[src/rtl/cpu_fetch_ctrl.sv]
// cpu_fetch_ctrl: instruction fetch / execute sequencer.
// Owns the program counter and fetches one instruction word at a time over a
// req/ack handshake. Each word is held in the instruction register for a
// stall-able execute phase. After execute, the PC takes the branch target or
// the sequential increment. The sequencer halts on the all-ones opcode or
// when a fetch times out. Every output is decoded from registers only.
module cpu_fetch_ctrl #(
  parameter int ADDR_W  = 4,
  parameter int INSN_W  = 8,
  parameter int TIMEOUT = 15
) (
  input  logic              clk_i,
  input  logic              rst_i,
  input  logic              run_i,
  output logic              imem_req_o,
  output logic [ADDR_W-1:0] imem_addr_o,
  input  logic              imem_ack_i,
  input  logic [INSN_W-1:0] imem_data_i,
  output logic [INSN_W-1:0] ir_o,
  output logic              ir_valid_o,
  input  logic              stall_i,
  input  logic              branch_i,
  input  logic [ADDR_W-1:0] branch_addr_i,
  output logic              halt_o,
  output logic              err_o
);

  localparam logic [1:0] S_IDLE = 2'd0;
  localparam logic [1:0] S_REQ  = 2'd1;
  localparam logic [1:0] S_EXEC = 2'd2;
  localparam logic [1:0] S_HALT = 2'd3;

  localparam logic [INSN_W-1:0] HALT_OP  = '1;
  localparam logic [7:0]        CNT_LAST = 8'(TIMEOUT - 1);

  logic [1:0]        state_q, state_d;
  logic [ADDR_W-1:0] pc_q, pc_d;
  logic [INSN_W-1:0] ir_q, ir_d;
  logic [7:0]        cnt_q, cnt_d;
  logic              err_q, err_d;

  // Next-state and datapath decisions for the fetch/execute sequence.
  always_comb begin
    // NOTE: every variable gets a default first, so no path can leave one
    // unassigned and infer a latch.
    state_d = state_q;
    pc_d    = pc_q;
    ir_d    = ir_q;
    cnt_d   = cnt_q;
    err_d   = err_q;

    case (state_q)
      S_IDLE: begin
        if (run_i) state_d = S_REQ;
      end

      // run_i is deliberately ignored here: a request always completes or
      // times out.
      S_REQ: begin
        if (imem_ack_i) begin
          ir_d    = imem_data_i;
          cnt_d   = '0;
          state_d = S_EXEC;
        end else if (cnt_q == CNT_LAST) begin
          err_d   = 1'b1;
          state_d = S_HALT;
        end else begin
          cnt_d = cnt_q + 8'd1;
        end
      end

      // The halt opcode takes priority over stall and branch.
      S_EXEC: begin
        if (ir_q == HALT_OP) begin
          state_d = S_HALT;
        end else if (!stall_i) begin
          pc_d    = branch_i ? branch_addr_i : pc_q + ADDR_W'(1);
          state_d = run_i ? S_REQ : S_IDLE;
        end
      end

      // Terminal until reset; err_q holds its value.
      default: state_d = S_HALT;
    endcase
  end

  // State registers with synchronous active-low reset; reset wins over all.
  always_ff @(posedge clk_i) begin
    // NOTE: sequential state uses non-blocking assignments so every register
    // samples the pre-edge values, whatever the statement order.
    if (!rst_i) begin
      state_q <= S_IDLE;
      pc_q    <= '0;
      ir_q    <= '0;
      cnt_q   <= '0;
      err_q   <= 1'b0;
    end else begin
      state_q <= state_d;
      pc_q    <= pc_d;
      ir_q    <= ir_d;
      cnt_q   <= cnt_d;
      err_q   <= err_d;
    end
  end

  assign imem_req_o  = (state_q == S_REQ);
  assign ir_valid_o  = (state_q == S_EXEC);
  assign halt_o      = (state_q == S_HALT);
  assign imem_addr_o = pc_q;
  assign ir_o        = ir_q;
  assign err_o       = err_q;

endmodule

[config.mk]
export PLATFORM = asap7
export DESIGN_NAME = cpu_fetch_ctrl
export DESIGN_NICKNAME = d
export VERILOG_FILES = /design/src/rtl/cpu_fetch_ctrl.sv
export SDC_FILE = /design/constraint.sdc
export NUM_CORES = 1
export LEC_CHECK = 0
export BUFFER_PORTS_ARGS = -buffer_cell BUFx2_ASAP7_75t_R
export CAP_MARGIN = 15
export CORE_UTILIZATION = 25
export CORNER = BC
export DETAILED_ROUTE_END_ITERATION = 6
export HOLD_SLACK_MARGIN = 8.0
export PLACE_DENSITY_LB_ADDON = 0.1
export SYNTH_ARGS = -nofsm -noshare
export SYNTH_HDL_FRONTEND = slang
export SYNTH_SLANG_ARGS = --single-unit
[constraint.sdc]
# times in ps, capacitances in fF
create_clock -name clk_i -period 220 [get_ports clk_i]
set_input_delay 44 -clock clk_i [delete_from_list [all_inputs] [get_ports clk_i]]
set_output_delay 44 -clock clk_i [all_outputs]
set_load 0.5 [all_outputs]
=== Word-level counts from Yosys, hierarchy flattened ===
Index checks and enable logic that the tools add are counted.

* Output and inout port bits: 16
* Input port bits: 18
* Register bits after elaboration: 23

* Add/sub/neg operators: 2
* Bitwise gates (word level): 3
* Muxes and demuxes: 10
* Reductions and logical operators: 6
* Equal/unequal tests: 9

{| class="wikitable"
|+ Operators by type and width
! cell !! number
|-
| $mux 8 || 2
|-
| $mux 2 || 5
|-
| $reduce_and 3->1 || 3
|-
| $add 8x1->8 const B || 1
|-
| $eq 8x4->1 const B || 1
|-
| $eq 8x8->1 const B || 1
|-
| $pmux 2 s3 || 1
|-
| $add 4x1->4 const B || 1
|-
| $eq 2x2->1 const B || 2
|-
| $mux 4 || 1
|-
| $ne 2x2->1 const B || 2
|-
| $reduce_and 2->1 || 2
|-
| $ne 3x1->1 const B || 1
|-
| $ne 3x2->1 const B || 1
|-
| $not 1->1 || 3
|-
| $eq 2x1->1 const B || 1
|-
| $logic_not 2->1 || 1
|-
| $mux 1 || 1
|}

=== Longest topological paths before layout ===
Gate-level depths: netlist of run 1.

* Word-level depth: 4
* Depth in mapped cells: 7

=== Worst setup path after synthesis of run 1 ===
OpenSTA, ideal clock, no wires.

* Path kind: register to register
* From: register state_q[1]
* To: register cnt_q[6]
* Buffers on the path: 1
* Data arrival time: 169.6 ps
* Cell stages (with the launch flop): 7
* Slack: 35.5 ps
* Setup time: 14.9 ps
* Cell sequence: DFFHQNx1 BUFx6f INVx4 OR4x2 OR4x1 XOR2x2 AND2x4

* Longest elaborated chain between the ends: 2

{| class="wikitable"
|+ Ends and longest elaborated chain
! what !! line !! RTL
|-
| start: declaration || 36 || <nowiki>logic [1:0] state_q, state_d;</nowiki>
|-
| start signal: assignment || 98 || <nowiki>state_q <= state_d;</nowiki>
|-
| $eq 2x1->1 || 52 || <nowiki>case (state_q)</nowiki>
|-
| $reduce_and 2->1 (no line) || -- ||
|-
| end signal: assignment || 101 || <nowiki>cnt_q <= cnt_d;</nowiki>
|-
| end: declaration || 39 || <nowiki>logic [7:0] cnt_q, cnt_d;</nowiki>
|}

Every way passes these cells.
A chain may end at the register's enable or synchronous reset.

=== Worst setup path in the final report of run 1 ===
* From: register state_q[0]
* To: output imem_req_o

* Longest elaborated chain between the ends: 1

{| class="wikitable"
|+ Ends and longest elaborated chain
! what !! line !! RTL
|-
| $eq 2x1->1 || 106 || <nowiki>assign imem_req_o = (state_q == S_REQ);</nowiki>
|-
| end: declaration || 15 || <nowiki>output logic imem_req_o,</nowiki>
|}

Every way passes these cells.

==> run metrics, run 1 <==
status completed; Final Critical Period 196 ps; Post-DP HPWL ~260 um; Routed Antenna Nets 0; final worst-path cycle share 0.891; Clk Latency, worst-skew pair ~38 ps; most common cell after layout, fill and taps aside BUFx2; share of layout cells above drive strength 1 0.406; IO Port Bufs 33; Clock Path Buffers 2; postcts setup bufs 0; Max Clk Rate between 5000 and 6000 MHz; fin cells ~240; Inserted Diodes 0; Clock Root Buffer BUFx2; CTS tree done; Place WS ~37 ps; top post-synthesis cells by area DFFHQNx1 (39%), NAND2x1 (7.6%), OA211x2 (7.4%), INVx1 (5.5%), AND3x1 (3.5%); number of vias per cell 5.57; core area around 67 um^2; register area share after synthesis 0.386; Die X 10.3 um; Seq cells post-synth 23; nets 194; RSZ-0062 raised after global routing false; Setup TNS 0 ps; vias in the first global route ~1300; Pwr Total 468 uW; first-pass GRT wire length around 570 um; M2 wire length roughly 150 um; top cell type's share of synthesized area 0.386; commonest non-fill, non-tap cells in the layout BUFx2 (36), DFFHQNx1 (23), INVx1 (22); flop-to-flop setup slack around 38 ps; CTS resizes 0; max cap viols 0; DRC Markers 0; dominant cell type by area after synthesis DFFHQNx1; TritonRoute pass-1 iters 3; Sink Count 23; Worst setup EP type output pin; Seq. cell area about 6.7 um^2; H-Tree Depth 1; VDD IR max between 4 and 5 mV; Ys Warns 1; placed instance count approximately 230; I/O pins 34; total number of vias ~1300; Filler cells around 350; post-DR wirelength/cell 1.50 um; Mean Syn Cell Area approximately 0.12 um^2; full die area 107 um^2; Hold Crit Class in -> reg; M3 wire len 146 um; GRT Residual Overflow 0; LEAKAGE about 0.013 uW; Die Y approximately 10 um; Cell variety after synth 28; worst relative slew slack 0.867; worst slew pin tran ~43 ps; final hold slack ~23 ps; CP Class reg -> out; Arrival @ worst endpoint approximately 150 ps; startpoint class of the critical path flip-flop; Synth-to-Final Area Change 25.0%; area of the multi-input gates between 9 and 10 um^2; Worst Skew 4.49 ps; required time worst endpoint approximately 180 ps; Num CTS Buffers 3; hold_buf cts 0; Setup Viol. Count Final 0; Mapped Cells 141; GP Congestion around 0.54; Total GRT Usage 0.0412; Syn Nets around 160; routed wl M4 roughly 38 um; initial core utilization 0.260; Worst Setup Slack, final approximately 24 ps; critical path peak fanout 8; Reg clk slew, reported paths ~33 ps; largest net degree at the start of global routing 18; Slew Limit Fails 0; pwr dens about 22000 mW/mm^2; Post-Syn Area 17.4 um^2; final hold viol count 0; initial drt markers 19; Post-Route WL about 350 um; Rows 30
stage by stage:
step	cell area (um^2)	utilization
2_1_floorplan	17.4	-
3_3_place_gp	21.3	0.318
3_5_place_dp	21.3	0.318
4_1_cts	21.7	0.325
5_1_grt	21.7	0.325
6_report	21.7	0.325
final timing paths:
path	startpoint	to	cells after the start
hold reg to reg	err_o	err_o	1
setup / recovery	state_q[0]	imem_req_o	4
hold / removal	imem_data_i[5]	ir_o[5]	2
setup reg to reg	cnt_q[0]	cnt_q[6]	4
layer usage:
layer  vias to the layer above  GRT usage  share of wire
M5                           0     0.0164          0.048
M2                         669     0.0903           0.43
M4                          18     0.0266           0.11
M3                          76     0.0703           0.41
M1                         545          -              -
M6                           0          0              0
M7                           -          0              0
cell type report:
cell class | count | area share
Clock buffer | 4 | 0.0208
Inverter | 23 | 0.0483
Multi-Input combinational cell | 89 | 0.419
Sequential cell | 23 | 0.309
Tap cell | 60 | 0.0805
Timing Repair Buffer | 36 | 0.123
critical path: stages (launching register included):
cell and delay, ps:
DFFHQNx1 44, BUFx3 22, INVx1 15, AND2x2 20, BUFx2 13
cell usage after synthesis:
cell type	instances
AO32x1	1
OR3x1	7
XOR2x2	2
NAND2x1	15
BUFx2	4
AO21x1	4
AOI21x1	2
OR5x1	2
INVx1	22
AOI221x1	1
AND3x2	2
BUFx6f	1
OR2x6	1
DFFHQNx1	23
AND2x4	1
OR4x1	6
OA211x2	11
AOI211x1	1
INVx4	1
OR2x2	2
AND4x1	2
NOR2x1	7
AND2x2	6
BUFx3	1
OR4x2	1
OAI21x1	4
OA21x2	4
AND3x1	7
sequential cells by signal, summed over array words and instances, names as in the netlist:
register,cells
cnt_q,8
err_o,1
imem_addr_o,4
ir_o,8
state_q,2
logic make-up (layout without fill, tap and decap cells):
group                     count (synthesis)  after routing  share of synthesized area
DFF                                      23             23                      0.386
buffers and inverters                    29             63                     0.0906
AOI/OAI and AO/OA                        28             28                      0.186
xor gates and xnor gates                  2              2                     0.0185
and+or+nand+nor                          59             59                      0.319
report_power, final:
group	switching, uW	internal (uW)
Sequential	20.8	193
Combinational	73.0	79.7
Clock	51.8	49.5
No activity file was read; power rests on OpenSTA's default activity.
==> inputs of run 2 (changes only) <==
--- a/config.mk
+++ b/config.mk
@@ -5,8 +5,9 @@
 export SDC_FILE = /design/constraint.sdc
 export NUM_CORES = 1
 export LEC_CHECK = 0
-export BUFFER_PORTS_ARGS = -buffer_cell BUFx2_ASAP7_75t_R
+export BUFFER_PORTS_ARGS = -buffer_cell BUFx3_ASAP7_75t_R
 export CAP_MARGIN = 15
+export CORE_MARGIN = 1.5
 export CORE_UTILIZATION = 25
 export CORNER = BC
 export DETAILED_ROUTE_END_ITERATION = 6
==> constraint.sdc (replaced) <==
# times in ps, capacitances in fF
create_clock -name clk_i -period 250 [get_ports clk_i]
set_input_delay 50 -clock clk_i [delete_from_list [all_inputs] [get_ports clk_i]]
set_output_delay 50 -clock clk_i [all_outputs]
set_load 0.5 [all_outputs]
==> run 2 against run 1 <==
Net effect:
- first-iteration DRC count is 68% higher
- core utilization is 0.24 points higher
- flip-flop and latch count stayed put
- cell count is 0.85% lower
- register-to-register slack better by 15 ps
- largest power group unchanged
- largest cell class unchanged
- sequential power is 9% lower
- die area is 20% higher
- clock-buffer cell count stayed put
- sequential share of layout area is 0.43 points lower
- clock power is 13% lower
==> run metrics, run 2 (synthesis gave the netlist of run 1 again) <==
DRC Markers 0 (unchanged); CP max stage delay 60 ps (was 44 ps); CP Class reg -> out (unchanged); number of vias per cell 5.46 (was 5.57); LEAKAGE 0.0137 uW (was 0.0130 uW); Max Clk Rate between 4000 and 5000 MHz; Final Critical Period a little over 200 ps; TritonRoute pass-1 iters 2 (was 3); CP Capture Point imem_req_o (unchanged); flop-to-flop setup slack 54 ps (was 38 ps); Routed Antenna Nets 0 (unchanged); most common cell after layout, fill and taps aside BUFx3 (was BUFx2); Total GRT Usage 0.0361 (was 0.0412); initial core utilization 0.258 (was 0.260); Inserted Diodes 0 (unchanged); Rows 30 (unchanged); IO Port Bufs 33 (unchanged); Slew Limit Fails 0 (unchanged); post-DR wirelength/cell 1.52 um (was 1.50 um); core area 67.4 um^2 (was 66.9 um^2); first-pass GRT wire length 589 um (was 570 um); critical path, cell by cell INVx1 -> AND2x2 -> BUFx3 (was BUFx3 -> INVx1 -> AND2x2 -> BUFx2); max cap viols 0 (unchanged); Reg2Reg Depth 5 (was 4); Synth-to-Final Area Change 26.8% (was 25.0%); commonest non-fill, non-tap cells in the layout BUFx3 (34), DFFHQNx1 (23), INVx1 (22) (was BUFx2 (36), DFFHQNx1 (23), INVx1 (22)); pwr dens 18700 mW/mm^2 (was 21500 mW/mm^2); status completed (unchanged); Num CTS Buffers 3 (unchanged); RR Startpoint state_q[1] (was cnt_q[0]); Worst setup EP type output pin (unchanged); Die X 11.3 um (was 10.3 um); Crit. path cell count 3 (was 4); CTS resizes 0 (unchanged); GRT Residual Overflow 0 (unchanged); startpoint class of the critical path flip-flop (unchanged); required time worst endpoint 200 ps (was 176 ps); share of layout cells above drive strength 1 0.399 (was 0.406); Sink Count 23 (unchanged); FF-to-FF End cnt_q[6] (unchanged); full die area 129 um^2 (was 107 um^2); CP max-delay cell DFFHQNx1 (unchanged); Pwr Total 411 uW (was 468 uW); Clock Root Buffer BUFx2 (unchanged); final hold slack 29.5 ps (was 23.0 ps); final hold viol count 0 (unchanged); Post-Route WL 355 um (was 353 um); placed instance count 229 (was 231); worst slew pin tran 51.4 ps (was 42.6 ps); nets 192 (was 194); H-Tree Depth 1 (unchanged); RSZ-0062 raised after global routing false (unchanged); Hold Crit Class in -> reg (unchanged); Post-DP HPWL 286 um (was 263 um); vias in the first global route 1270 (was 1316); fin cells 233 (was 235); hold_buf cts 0 (unchanged); Reg clk slew, reported paths 31 ps (was 33 ps); CTS tree done (unchanged); Clock Path Buffers 2 (unchanged); GP Congestion 0.504 (was 0.543); worst relative slew slack 0.839 (was 0.867); Die Y 11.3 um (was 10.3 um); Setup TNS 0 ps (unchanged); Setup Viol. Count Final 0 (unchanged); I/O pins 34 (unchanged); final worst-path cycle share 0.810; Worst Skew 3.60 ps (was 4.49 ps); total number of vias 1273 (was 1308); initial drt markers 32 (was 19); Final Core Density 0.327 (was 0.325); Arrival @ worst endpoint 152 ps (about the same); crit path from state_q[0] (unchanged); VDD IR max 3.92 mV (was 4.09 mV); critical path peak fanout 9 (was 8); largest net degree at the start of global routing 18 (unchanged); Crit path buffers/inverters 2 (was 3); crit-path leading delay family flip-flops (was buffers and inverters); postcts setup bufs 0 (unchanged); Clk Latency, worst-skew pair 37 ps (was 38 ps)
[run 2: cell count changes in the layout (fill, tap and decap cells not counted), sizes merged]
cell	delta
BUF	-2
[run 2: cell type report]
cell class / count / area (um^2)
Clock buffer: 4 / 0.452
Fill cell: 354 / 45.3
Inverter: 23 / 1.05
Multi-Input combinational cell: 89 / 9.10
Sequential cell: 23 / 6.71
Tap cell: 60 / 1.75
Timing Repair Buffer: 34 / 2.97
[run 2: routing by layer]
layer,vias to the layer above,track usage,wire (um)
M7,-,0,0
M4,16,0.0217,35
M3,54,0.0623,148
M5,0,0.0142,13
M2,662,0.0800,158
M1,541,-,-
M6,0,0,0
[run 2: worst min path at each step]
stage	slack, ps	to	cells past startpoint	startpoint
2_1_floorplan	35	err_o	1	err_o
3_5_place_dp	37	err_o	1	err_o
4_1_cts	29	ir_o[7]	2	imem_data_i[7]
5_1_grt	27	ir_o[6]	2	imem_data_i[6]
3_3_place_gp	36	err_o	1	err_o
6_report	30	ir_o[7]	2	imem_data_i[7]
[run 2: where the power goes]
part           leakage, uW  internal, uW  switching, uW
clock network     0.000359          43.6           44.3
logic              0.00955          73.5           55.2
registers          0.00377           170           25.1
total               0.0137           287            125
[run 2: per-stage QoR]
stage          cell area (um^2)  worst slack, ps
2_1_floorplan              17.4             65.5
3_3_place_gp               21.6             53.9
3_5_place_dp               21.6             52.9
4_1_cts                    22.0             45.7
5_1_grt                    22.0             40.3
6_report                   22.0             47.5
